`src/rtl/control_sequencer.sv`:
```
// Multi-cycle IF/EX/WAIT control sequencer: latches and classifies the instruction, steps it
// through its execute cycles and produces constant K. Define COND_BRANCH_EN to enable the B.cond evaluator.
module control_sequencer #(
    parameter int unsigned DATA_WIDTH = 64,
    parameter int unsigned MAX_STEPS  = 4,
    localparam int unsigned STEP_W    = (MAX_STEPS > 1) ? $clog2(MAX_STEPS) : 1
) (
    input  logic                  clock,
    input  logic                  reset,
    input  logic [31:0]           instruction,
    input  logic [3:0]            status,
    input  logic                  mem_ready,
    output logic [1:0]            state,
    output logic [STEP_W-1:0]     step,
    output logic [31:0]           ir,
    output logic [2:0]            iclass,
    output logic [DATA_WIDTH-1:0] K,
    output logic                  ir_load,
    output logic                  mem_req,
    output logic                  last_step,
    output logic                  cond_pass,
    output logic                  illegal
);

    typedef enum logic [1:0] {
        ST_IF   = 2'b00,
        ST_EX   = 2'b01,
        ST_WAIT = 2'b10
    } state_e;

    typedef enum logic [2:0] {
        CL_DIMM   = 3'd0,
        CL_MOVZ   = 3'd1,
        CL_MOVK   = 3'd2,
        CL_BRANCH = 3'd3,
        CL_MEM    = 3'd4,
        CL_DREG   = 3'd5
    } iclass_e;

    if (MAX_STEPS < 2) begin : g_bad_max_steps
        $error("control_sequencer: MAX_STEPS must be at least 2");
    end
    if ((DATA_WIDTH < 32) || ((DATA_WIDTH % 16) != 0)) begin : g_bad_data_width
        $error("control_sequencer: DATA_WIDTH must be a multiple of 16 and at least 32");
    end

    function automatic iclass_e classify(input logic [31:0] w);
        iclass_e cls;
        if (w[27:26] == 2'b00) begin
            if (w[25:23] == 3'b101) begin
                if (w[29]) cls = CL_MOVK;
                else       cls = CL_MOVZ;
            end else begin
                cls = CL_DIMM;
            end
        end else if (w[27:26] == 2'b01) begin
            cls = CL_BRANCH;
        end else if (!w[25]) begin
            cls = CL_MEM;
        end else begin
            cls = CL_DREG;
        end
        return cls;
    endfunction

    // Returns {illegal, K} for instruction w of class cls at execute step stp.
    function automatic logic [DATA_WIDTH:0] gen_k(input logic [31:0] w, input iclass_e cls,
                                                 input logic [STEP_W-1:0] stp);
        logic [DATA_WIDTH-1:0] k;
        logic                  bad;
        int unsigned           sh;
        k   = '0;
        bad = 1'b0;
        sh  = 32'(w[22:21]) << 4;
        case (cls)
            CL_MOVZ, CL_MOVK: begin
                if ((sh + 32'd16) > DATA_WIDTH) begin
                    bad = 1'b1;
                end else if ((cls == CL_MOVK) && (stp == '0)) begin
                    k = ~(DATA_WIDTH'(16'hFFFF) << sh);
                end else begin
                    k = DATA_WIDTH'(w[20:5]) << sh;
                end
            end
            CL_MEM:  k = DATA_WIDTH'($signed(w[20:12]));
            CL_DREG: k = DATA_WIDTH'(w[15:10]);
            CL_BRANCH: begin
                if (w[26] && (w[30:29] == 2'b00)) k = DATA_WIDTH'($signed(w[25:0]));
                else                              k = DATA_WIDTH'($signed(w[23:5]));
            end
            default: k = DATA_WIDTH'(w[21:10]);
        endcase
        return {bad, k};
    endfunction

    state_e                state_q, state_d;
    logic [STEP_W-1:0]     step_q, step_d;
    logic [31:0]           ir_q, ir_d;
    iclass_e               iclass_q, iclass_d;
    logic [DATA_WIDTH-1:0] k_q, k_d;
    logic                  illegal_q, illegal_d;
    logic [DATA_WIDTH:0]   load_res;
    logic [DATA_WIDTH:0]   adv_res;
    logic                  is_last;

    always_ff @(posedge clock or posedge reset) begin
        if (reset) begin
            state_q   <= ST_IF;
            step_q    <= '0;
            ir_q      <= '0;
            iclass_q  <= CL_DIMM;
            k_q       <= '0;
            illegal_q <= 1'b0;
        end else begin
            state_q   <= state_d;
            step_q    <= step_d;
            ir_q      <= ir_d;
            iclass_q  <= iclass_d;
            k_q       <= k_d;
            illegal_q <= illegal_d;
        end
    end

    // Next-state, constant generation and combinational handshake outputs.
    always_comb begin
        state_d   = state_q;
        step_d    = step_q;
        ir_d      = ir_q;
        iclass_d  = iclass_q;
        k_d       = k_q;
        illegal_d = illegal_q;
        ir_load   = 1'b0;
        mem_req   = 1'b0;
        last_step = 1'b0;
        is_last   = 1'b0;
        load_res  = gen_k(instruction, classify(instruction), '0);
        adv_res   = gen_k(ir_q, iclass_q, step_q + STEP_W'(1));

        case (state_q)
            ST_IF: begin
                ir_load = 1'b1;
                if (mem_ready) begin
                    ir_d      = instruction;
                    iclass_d  = classify(instruction);
                    k_d       = load_res[DATA_WIDTH-1:0];
                    illegal_d = load_res[DATA_WIDTH];
                    step_d    = '0;
                    state_d   = ST_EX;
                end
            end
            ST_EX: begin
                if (iclass_q == CL_MOVK) is_last = (step_q == STEP_W'(1));
                else                     is_last = (step_q == '0);
                last_step = is_last;
                mem_req   = (iclass_q == CL_MEM) && (step_q == '0);
                if (is_last) begin
                    step_d = '0;
                    if (mem_req && !mem_ready) begin
                        state_d = ST_WAIT;
                    end else begin
                        state_d   = ST_IF;
                        illegal_d = 1'b0;
                    end
                end else begin
                    step_d    = step_q + STEP_W'(1);
                    k_d       = adv_res[DATA_WIDTH-1:0];
                    illegal_d = illegal_q | adv_res[DATA_WIDTH];
                end
            end
            ST_WAIT: begin
                mem_req = 1'b1;
                if (mem_ready) begin
                    state_d   = ST_IF;
                    illegal_d = 1'b0;
                end
            end
            default: state_d = ST_IF;
        endcase
    end

`ifdef COND_BRANCH_EN
    function automatic logic cond_eval(input logic [3:0] cc, input logic [3:0] flags);
        logic v, c, n, z;
        logic res;
        {v, c, n, z} = flags;
        case (cc)
            4'b0000: res = z;
            4'b0001: res = !z;
            4'b0010: res = c;
            4'b0011: res = !c;
            4'b0100: res = n;
            4'b0101: res = !n;
            4'b0110: res = v;
            4'b0111: res = !v;
            4'b1000: res = c && !z;
            4'b1001: res = !(c && !z);
            4'b1010: res = (n == v);
            4'b1011: res = (n != v);
            4'b1100: res = !z && (n == v);
            4'b1101: res = !(!z && (n == v));
            default: res = 1'b1;
        endcase
        return res;
    endfunction

    // Evaluated against live flags so a branch sees status as it is this cycle.
    always_comb begin
        cond_pass = (iclass_q == CL_BRANCH) && cond_eval(ir_q[3:0], status);
    end
`else
    logic unused_status;
    assign unused_status = ^status;
    assign cond_pass     = 1'b0;
`endif

    assign state   = state_q;
    assign step    = step_q;
    assign ir      = ir_q;
    assign iclass  = iclass_q;
    assign K       = k_q;
    assign illegal = illegal_q;

endmodule

```
`config.mk`:
```
export PLATFORM = asap7
export DESIGN_NAME = control_sequencer
export DESIGN_NICKNAME = d
export VERILOG_FILES = /design/src/rtl/control_sequencer.sv
export SDC_FILE = /design/constraint.sdc
export NUM_CORES = 1
export LEC_CHECK = 0
export ABC_AREA = 0
export BUFFER_PORTS_ARGS = -buffer_cell BUFx2_ASAP7_75t_R
export CAP_MARGIN = 20
export CORE_AREA = 0.5 0.5 18.5 20.5
export CORNER = BC
export DETAILED_ROUTE_END_ITERATION = 12
export DIE_AREA = 0 0 19 21
export PLACE_DENSITY = 0.6
export SYNTH_ARGS = -nofsm -noshare
export SYNTH_HDL_FRONTEND = slang
export SYNTH_SLANG_ARGS = --single-unit
```
`constraint.sdc`:
```
# times in ps, capacitances in fF
create_clock -name clock -period 250 [get_ports clock]
set_input_delay 25 -clock clock [delete_from_list [all_inputs] [get_ports clock]]
set_output_delay 25 -clock clock [all_outputs]
set_load 2 [all_outputs]
```
==> metrics.txt, run 1 <==
via count 9928; Hold WC Path Type in2reg; final hold vios 0; routability cong. 0.596; Tcrit/Tclk final between 90% and 100%; reg2reg start iclass[2]; average size of a mapped cell 0.127 um^2; Detailed Routing Iterations Pass 1 4; min-delay src instruction[30]; Sw Share 45.9%; Hold EP ir[30]; design area ~140 um^2; most frequent cells in the layout BUFx2 (182), INVx1 (108), OA21x2 (104), DFFASRHQNx1 (103), TIEHIx1 (103); Crit Path Class reg2reg; M4 track demand over resource 2.63%; crit path capture type register; Worst Skew 5.77 ps; CTS tree done; number of routed nets with antenna violations 0; core box area 353 um^2; GR Layer Usage M2 24.4%; die area ~400 um^2; Site Rows 73; wire per inst between 2 and 3 um; M3 usage 22.2%; Initial Util between 30 and 40%; clock group share of total power 7.0%; fraction of layout cells with a size suffix above 1 39.7%; yosys warns 1; Period minus WS final between 200 and 250 ps; VDD IR max 8.65 mV; commonest non-fill, non-tap cell in the layout BUFx2; Syn Std Cell Area about 120 um^2; Clock Tree Buf Depth 2; Slew @ Worst Pin 226 ps; combinational share of power 66.9%; flops & latches, synth about 100; vias in the first global route 8551; Port Buffers 141; clock root cell BUFx4; Flop pwr share 26.0%; All-Layer GR Usage 10.6%; Power Total 5140 uW; outcome completed; R2R cell count 8; Reg2Reg Setup Slack around 5 ps; crit path launch type register; Gate Count Post-Synth 911; Top FF cell, synth DFFASRHQNx1; Synth cell types 48; drt drc 0; total congestion overflow 0; Max H-tree Level 3; number of max-cap violations 0; chip height 21 um; Crit Reg-Reg Endpoint K[3]; Pint 2780 uW; GRT busiest layer M2; power density over the cells 37300 mW/mm^2; dpl hpwl 2650 um; DR iter-0 viols 324; hold path depth 3; total wire length 3560 um; area grow syn2layout 18.7%; n_diodes 0; P_leak between 0.06 and 0.07 uW; critical path arrival 284 ps; Synth async-reset ratio 100%; register area share after synthesis 33.6%; Vias/cell 7.54; Req. time, crit path slightly below 300 ps; Sw Pwr 2360 uW; endpoints failing setup 0; max-slew violations 0; first-pass GRT wire length between 5000 and 6000 um; Slew Limit Headroom between 20% and 30%; fmax 4.08 GHz; pin count of the biggest net entering global routing 68; Reg clk slew, reported paths 26 ps; Placed Area 132 um^2; CTS Buf Count 9; Die Span X 19 um; clock insertion delay at the later pin of the skew report 54 ps; Final nets 1204; Max FO, Critical Path 6; Ports approximately 150; CTS sink cnt 103
[synthesized netlist by cell type, drive strengths merged (3+ instances only)]
cell,n,share of area (%)
INV,116,4.5
DFFASRHQN,103,34
OA21,103,9.1
BUF,96,6.8
NAND2,90,6.8
AO21,74,5.6
AND2,44,3.4
AO221,43,5.4
OAI21,35,3.5
AND3,27,2.0
OR3,26,2.0
OAI22,25,3.1
AOI21,16,1.6
OR2,15,1.1
NOR2,12,1.0
AO22,11,1.3
OA211,11,1.1
AO32,10,1.0
AOI22,7,0.88
AND4,6,0.53
OR5,6,0.62
AND5,5,0.50
AO211,5,1.0
OA33,5,0.63
NAND3,3,0.53
OA31,3,0.57
OR4,3,0.26
[routing by layer]
metal	vias up	wire length, um
M1	3582	-
M3	738	1770
M5	0	113
M7	-	0
M6	0	0
M2	5480	1330
M4	128	340
[layout make-up]
class                   count  area [um^2]
well taps                 146         4.26
repair buffers            236         18.7
inverters                 116         5.26
tie cells                 104         4.55
flip-flops and latches    103         39.0
clock buffers              10         1.09
multi-input cells         595         63.9
fillers                  1872          216
clock inverters             6         1.02
[state kept, by name, summed over array words and instances, names as in the netlist]
signal and flops:
K 64, ir 31, iclass 3, state 2, illegal 1, step 2
[critical path: stages (launching register included)]
cell and delay (ps):
DFFASRHQNx1 57, BUFx3 21, INVx2 8, OR5x1 34, AND4x1 43, BUFx3 25, AOI21x1 11, AOI21x1 11
AO211x2 19
[how the worst max path moves through the flow]
stage | from | to | slack [ps] | cells after the start
2_1_floorplan | step[0] | K[7] | 31 | 7
3_3_place_gp | state[0] | K[2] | 14 | 7
3_5_place_dp | iclass[2] | K[41] | 12 | 6
4_1_cts | state[0] | mem_req | 0.1 | 6
5_1_grt | iclass[2] | last_step | -0.6 | 5
6_report | iclass[2] | K[3] | 5 | 8
[stage by stage]
stage | hold WS, ps | utilization [%] | setup TNS [ps] | std cells | setup WS [ps]
2_1_floorplan | 29.9 | - | 0 | 1013 | 31.0
3_5_place_dp | 37.4 | 37.3 | 0 | 1252 | 11.6
4_1_cts | 0.133 | 38.8 | 0 | 1311 | 0.132
6_report | 3.14 | 39.0 | 0 | 1316 | 5.00
3_3_place_gp | 37.3 | 37.3 | 0 | 1252 | 14.4
5_1_grt | 0.00255 | 39.0 | -0.552 | 1316 | -0.552
[power groups by stage]
stage                     Combinational (uW)  Clock (uW)  Sequential, uW
after global routing                    3570         380            1360
after global placement                  3330           0            1370
after floorplan                         2740           0            1250
after detailed placement                3350           0            1370
after CTS                               3390         364            1340
final                                   3440         361            1340
[timing repair]
item / 4_1_cts / 5_1_grt
endpoints found under the setup margin: 1 / 38
setup buffers: 2 / 3
hold buffers: 41 / 0
resized for setup: 1 / 4
endpoints found under the hold margin: 49 / 0
cloned: 0 / 2
pin swaps: 0 / 1
[kinds of logic after synthesis]
family,synth area share (%)
AND/OR/NAND/NOR,18.8
other,0.0753
AO/OA/AOI/OAI,35.7
buffers and inverters,11.4
XOR/XNOR,0.414
flip-flops,33.6
No activity file was read; power rests on OpenSTA's default activity.
==> run 2, diff against run 1 <==
Settings changed: ABC_AREA 0 to 1, CORE_AREA 0.5 0.5 18.5 20.5 to 0.5 0.5 27.9 17.2, DIE_AREA 0 0 19 21 to 0 0 28.4 17.7, PLACE_DENSITY 0.6 to 0.59.
==> metrics.txt, run 2 <==
crit path capture type output pin; slowest CP cell DFFASRHQNx1; final hold vios 0 (unchanged); Max FO, Critical Path 8 (+2); Slew Limit Headroom 48.7% (+19 points); leading post-synthesis cells by cell area DFFASRHQNx1 (27%), NAND2x1 (13%), OAI21x1 (13%); Die Span X 28.4 um (+49%); fraction of layout cells with a size suffix above 1 19.0% (-21 points); Setup crit end last_step; M4 track demand over resource 4.84% (+2.2 points); max-slew violations 0 (unchanged); Synth cell types 34 (-29%); CTS sink cnt 103 (unchanged); post-route insts no fill 1666 (+27%); Pint 2580 uW (-7.1%); leading area contributor after synthesis DFFASRHQNx1; total wire length 4510 um (+27%); Top FF cell, synth DFFASRHQNx1; vias in the first global route 10600 (+24%); top cells by count, synth NAND2x1 (225), NOR2x1 (184), OAI21x1 (164); critical path arrival 219 ps (-65 ps); number of routed nets with antenna violations 0 (unchanged); drt drc 0 (unchanged); Flop pwr share 21.8% (-4.2 points); DR iter-0 viols 222 (-31%); die area 503 um^2 (+26%); M3 usage 18.1% (-4.1 points); M4 wire len 616 um (+81%); Synth async-reset ratio 100% (unchanged); Worst Skew 3.39 ps (-2.37 ps); Syn Std Cell Area 147 um^2 (+27%); P_leak 0.0856 uW (+23%); most frequent cells in the layout NAND2x1 (224), NOR2x1 (184), OAI21x1 (164), BUFx2 (155), INVx1 (135); Site Rows 61 (-16%); Sw Share 53.8% (+8.0 points); wire per inst 2.70 um (about the same); RSZ-0062 raised after global routing no; Ports 147 (unchanged); total congestion overflow 0 (unchanged); Crit Reg-Reg Endpoint K[5]; Cell Chain, Critical Path INVx2 -> NOR2x2 -> INVx1 -> BUFx3 -> NOR2x1 -> BUFx2; Setup TNS Final 0 ps (unchanged); All-Layer GR Usage 10.8% (+0.12 points); area occupied by multi-input gates 92.9 um^2 (+45%); reg2reg start iclass[1]; register area share after synthesis 26.5% (-7.1 points); pin count of the biggest net entering global routing 64 (-5.9%); Req. time, crit path 225 ps (-64 ps); clock root cell BUFx8; Port Buffers 141 (unchanged); Tcrit/Tclk final 97.6% (-0.45 points); clock insertion delay at the later pin of the skew report 46 ps (-8 ps); first-pass GRT wire length 6550 um (+28%); power density over the cells 33200 mW/mm^2 (-11%); Crit Path Class reg2out; routability cong. 0.586 (-1.7%); flops & latches, synth 103 (unchanged); placed insts 1634 (+31%); area grow syn2layout 14.6%; CTS Buf Count 9 (unchanged); CTS tree done; R2R cell count 10 (+2); clock group share of total power 8.3% (+1.3 points); Final nets 1547 (+28%); M2 WL 1920 um (+44%); n_diodes 0 (unchanged); chip height 17.7 um (-16%); count leader, synth NAND2x1; GRT busiest layer M2; Reg clk slew, reported paths 18 ps (-8 ps); Gate Count Post-Synth 1273 (+40%); commonest non-fill, non-tap cell in the layout NAND2x1; top-area cell type share of the netlist area 26.5% (-7.1 points); Max H-tree Level 3 (unchanged); Vias/cell 7.43 (-1.5%); Crit path largest cell delay 49 ps (-7 ps); Initial Util 32.7% (-0.12 points); dpl hpwl 3630 um (+37%); Largest register FFs 64 (unchanged); fmax 4.10 GHz (+0.46%); Slew @ Worst Pin 164 ps (-62.1 ps); fill cell count 2404 (+28%); number of max-cap violations 0 (unchanged); Reg2Reg Setup Slack 7 ps (+2 ps); hold path depth 2 (-1); crit path launch type register; yosys warns 1 (unchanged); outcome completed; Clock Tree Buf Depth 2 (unchanged); VDD IR max 10.5 mV (+21%); Sw Pwr 3010 uW (+28%); M3 Wirelength 1890 um (+6.4%); GR Layer Usage M2 29.0% (+4.5 points); FF/Latch Area 39.0 um^2 (unchanged); endpoints failing setup 0 (unchanged); via count 12400 (+25%); average size of a mapped cell 0.116 um^2 (-9.2%); Post-CTS Resized 0 (-1); core box area 450 um^2 (+27%); Detailed Routing Iterations Pass 1 4 (unchanged); Period minus WS final 244 ps (-1.11 ps); Hold WC Path Type in2reg; crit path from state[1]; combinational share of power 69.9% (+3.0 points)
[run 2: cell count changes after synthesis, sizes merged, moves of 15 or more]
cell / delta
AND2: -37
OAI21: +129
NOR2: +178
NAND3: +16
AO21: +22
AO221: -43
OAI22: -19
OR2: -15
NAND2: +141
AOI21: +114
OA21: -91
INV: +30
[run 2: stage by stage]
step	instance area [um^2]	util (%)	hold slack (ps)	worst slack [ps]	total power [uW]
floorplan	152	-	27.9	24.3	4350
finish	169	37.5	2.28	6.12	5600
CTS	169	37.5	0.249	0.512	5580
global route	169	37.5	0.349	0.941	5790
detailed placement	165	36.6	40.0	3.40	5110
global placement	165	36.6	39.4	4.30	5090
[run 2: worst max-delay path: cells and delay by family, from the launching register on]
kind,cells,cell delay (ps)
buf+inv,4,82
simple gates,2,35
flops,1,49
[run 2: per-layer routing]
layer / part of all wire, % / up-vias
M6: 0 / 0
M2: 43 / 6923
M4: 14 / 115
M7: 0 / -
M5: 1.8 / 0
M3: 42 / 903
M1: - / 4444
[run 2: timing repair]
| item | in CTS | in global routing |
|---|---|---|
| setup buffers | 0 | 2 |
| hold buffers | 14 | 0 |
| endpoints found under the setup margin | 0 | 33 |
| endpoints found under the hold margin | 33 | 0 |
[run 2: cells by family after synthesis]
kind of cell           synth area share (%)
other                                0.0594
DFF                                    26.5
AOI/OAI and AO/OA                      30.8
buffers and inverters                  10.4
and+or+nand+nor                        32.2
[run 2: final cells by class]
class,count,share of cell area (%)
tie,104,2.70
tap,153,2.64
clock inverter,6,0.752
clock buffer,10,1.04
timing repair buffer,224,10.8
multi-input combinational,920,55.0
inverter,146,3.92
sequential,103,23.1
[run 2: worst min-delay path by stage]
stage	start	end	slack (ps)
2_1_floorplan	instruction[30]	ir[30]	28
3_3_place_gp	illegal	illegal	39
3_5_place_dp	illegal	illegal	40
4_1_cts	instruction[31]	ir[31]	0.2
5_1_grt	instruction[26]	ir[26]	0.3
6_report	instruction[26]	ir[26]	2
[run 2: power groups by stage]
stage	Clock [uW]	Sequential, uW	Combinational, uW
final	467	1220	3910
after global routing	490	1230	4070
after CTS	471	1220	3890
after detailed placement	0	1240	3880
after global placement	0	1230	3860
after floorplan	0	1170	3180
==> run 3, diff against run 2 <==
--- a/constraint.sdc
+++ b/constraint.sdc
@@ -3,3 +3,3 @@
 set_input_delay 25 -clock clock [delete_from_list [all_inputs] [get_ports clock]]
 set_output_delay 25 -clock clock [all_outputs]
-set_load 2 [all_outputs]
+set_load 5 [all_outputs]
==> metrics.txt, run 3 (synthesized netlist as in run 2, its figures left out) <==
dpl hpwl 3590 um (-1.1%); number of max-cap violations 0 (unchanged); number of routed nets with antenna violations 0 (unchanged); die area 503 um^2 (unchanged); Die Span X 28.4 um (unchanged); Initial Util 32.7% (unchanged); M3 Wirelength 1860 um (-1.2%); Max H-tree Level 3 (unchanged); Slew Limit Headroom 45.3% (-3.4 points); Clock Tree Buf Depth 2 (unchanged); reg2reg start step[0]; Crit Path Class reg2reg; M4 wire len 678 um (+10%); Period minus WS final 249 ps (+4.83 ps); first-pass GRT wire length 6510 um (-0.53%); n_diodes 0 (unchanged); power density over the cells 35100 mW/mm^2 (+6.0%); fmax 4.02 GHz (-1.9%); min-delay src instruction[26]; endpoints failing setup 0 (unchanged); Worst Skew 4.13 ps (+0.732 ps); outcome completed; Final nets 1548 (+0.065%); hold path depth 2 (unchanged); Hold Worst Slack 2.38 ps (+0.0976 ps); clock root cell BUFx8; total congestion overflow 0 (unchanged); Reg2Reg Setup Slack 1 ps (-5 ps); RSZ-0062 raised after global routing yes; Slew @ Worst Pin 175 ps (+10.9 ps); Crit Reg-Reg Endpoint K[42]; Vias/cell 7.32 (-1.6%); R2R cell count 9 (-1); core box area 450 um^2 (unchanged); final hold vios 0 (unchanged); P_leak 0.0865 uW (+1.1%); CTS Buf Count 9 (unchanged); Top Layer Used M5; pin count of the biggest net entering global routing 64 (unchanged); Detailed Routing Iterations Pass 1 4 (unchanged); most frequent cells in the layout NAND2x1 (224), NOR2x1 (184), OAI21x1 (164), BUFx2 (154), INVx1 (134); vias in the first global route 10500 (-1.0%); total wire length 4480 um (-0.58%); Max FO, Critical Path 37 (+29); area occupied by multi-input gates 92.9 um^2 (unchanged); area grow syn2layout 15.0%; Largest register FFs 64 (unchanged); fraction of layout cells with a size suffix above 1 19.0% (+0.066 points); critical path arrival 280 ps (+61 ps); Power Total 5950 uW (+6.3%); CTS sink cnt 103 (unchanged); via count 12200 (-1.6%); clock insertion delay at the later pin of the skew report 46 ps (about the same); crit path launch type register; wire per inst 2.69 um (-0.58%); max-slew violations 0 (unchanged); Hold EP ir[26]; Req. time, crit path 281 ps (+56 ps); Tcrit/Tclk final 99.5% (+1.9 points); Hold WC Path Type in2reg; Reg clk slew, reported paths 18 ps (about the same); M2 WL 1870 um (-3.0%); chip height 17.7 um (unchanged); Site Rows 61 (unchanged); VDD IR max 12.7 mV (+21%); FF/Latch Area 39.0 um^2 (unchanged); Ports 147 (unchanged); drt drc 0 (unchanged); Port Buffers 141 (unchanged); crit path capture type register; CTS tree done; fill cell count 2326 (-3.2%); DR iter-0 viols 265 (+19%); commonest non-fill, non-tap cell in the layout NAND2x1; All-Layer GR Usage 10.8% (-0.011 points); routability cong. 0.595 (+1.5%)
## run 3: area by class of cell
type / instances / area share (%)
Inverter: 146 / 3.93
Clock buffer: 9 / 0.930
Multi-Input combinational cell: 920 / 54.8
Timing Repair Buffer: 225 / 11.3
Clock inverter: 6 / 0.611
Sequential cell: 103 / 23.1
Tie cell: 104 / 2.69
Tap cell: 153 / 2.63
## run 3: worst max-delay path by stage
stage	from	endpoint	slack, ps	depth (start not counted)
after global routing	iclass[2]	K[39]	-3	10
after CTS	iclass[2]	K[8]	3	9
after floorplan	iclass[1]	K[40]	19	8
after global placement	iclass[1]	K[8]	6	8
after detailed placement	iclass[1]	K[8]	4	8
final	step[0]	K[42]	1	9
## run 3: power breakdown
group / total, uW / leakage [uW] / switching (uW) / internal (uW)
clock network: 434 / 0.00187 / 250 / 183
registers: 1220 / 0.0116 / 214 / 1000
logic: 4300 / 0.0730 / 2860 / 1440
## run 3: critical path, stage by stage, from the launching register on
cell	delay [ps]
DFFASRHQNx1	48
INVx1	20
NAND2x1	17
NOR2x2	12
BUFx6f	24
OAI21x1	17
BUFx4f	25
NAND2x1	18
AOI21x1	13
OAI21x1	14
## run 3: repair_timing
| action | in CTS | in global routing |
|---|---|---|
| hold buffers | 13 | 0 |
| endpoints found under the hold margin | 12 | 0 |
| setup endpoints to repair | 3 | 36 |
| gates cloned | 0 | 1 |
| setup buffers | 1 | 11 |
| gates resized for setup | 1 | 3 |
| pin swaps | 0 | 2 |
## run 3: routing by layer
| layer | GRT usage [%] | vias to the layer above |
|---|---|---|
| M1 | - | 4445 |
| M2 | 28.8 | 6755 |
| M3 | 17.6 | 885 |
| M4 | 5.73 | 106 |
| M5 | 1.35 | 0 |
| M6 | 0 | 0 |
| M7 | 0 | - |
## run 3: stage by stage
stage          worst slack (ps)  util [%]  TNS [ps]  cell area (um^2)  std cells
2_1_floorplan              19.1         -         0               152       1375
3_3_place_gp               6.35      36.5         0               164       1625
3_5_place_dp               3.55      36.5         0               164       1625
4_1_cts                    2.88      37.3         0               168       1654
5_1_grt                   -2.86      37.6     -29.6               169       1666
6_report                   1.28      37.6         0               169       1666
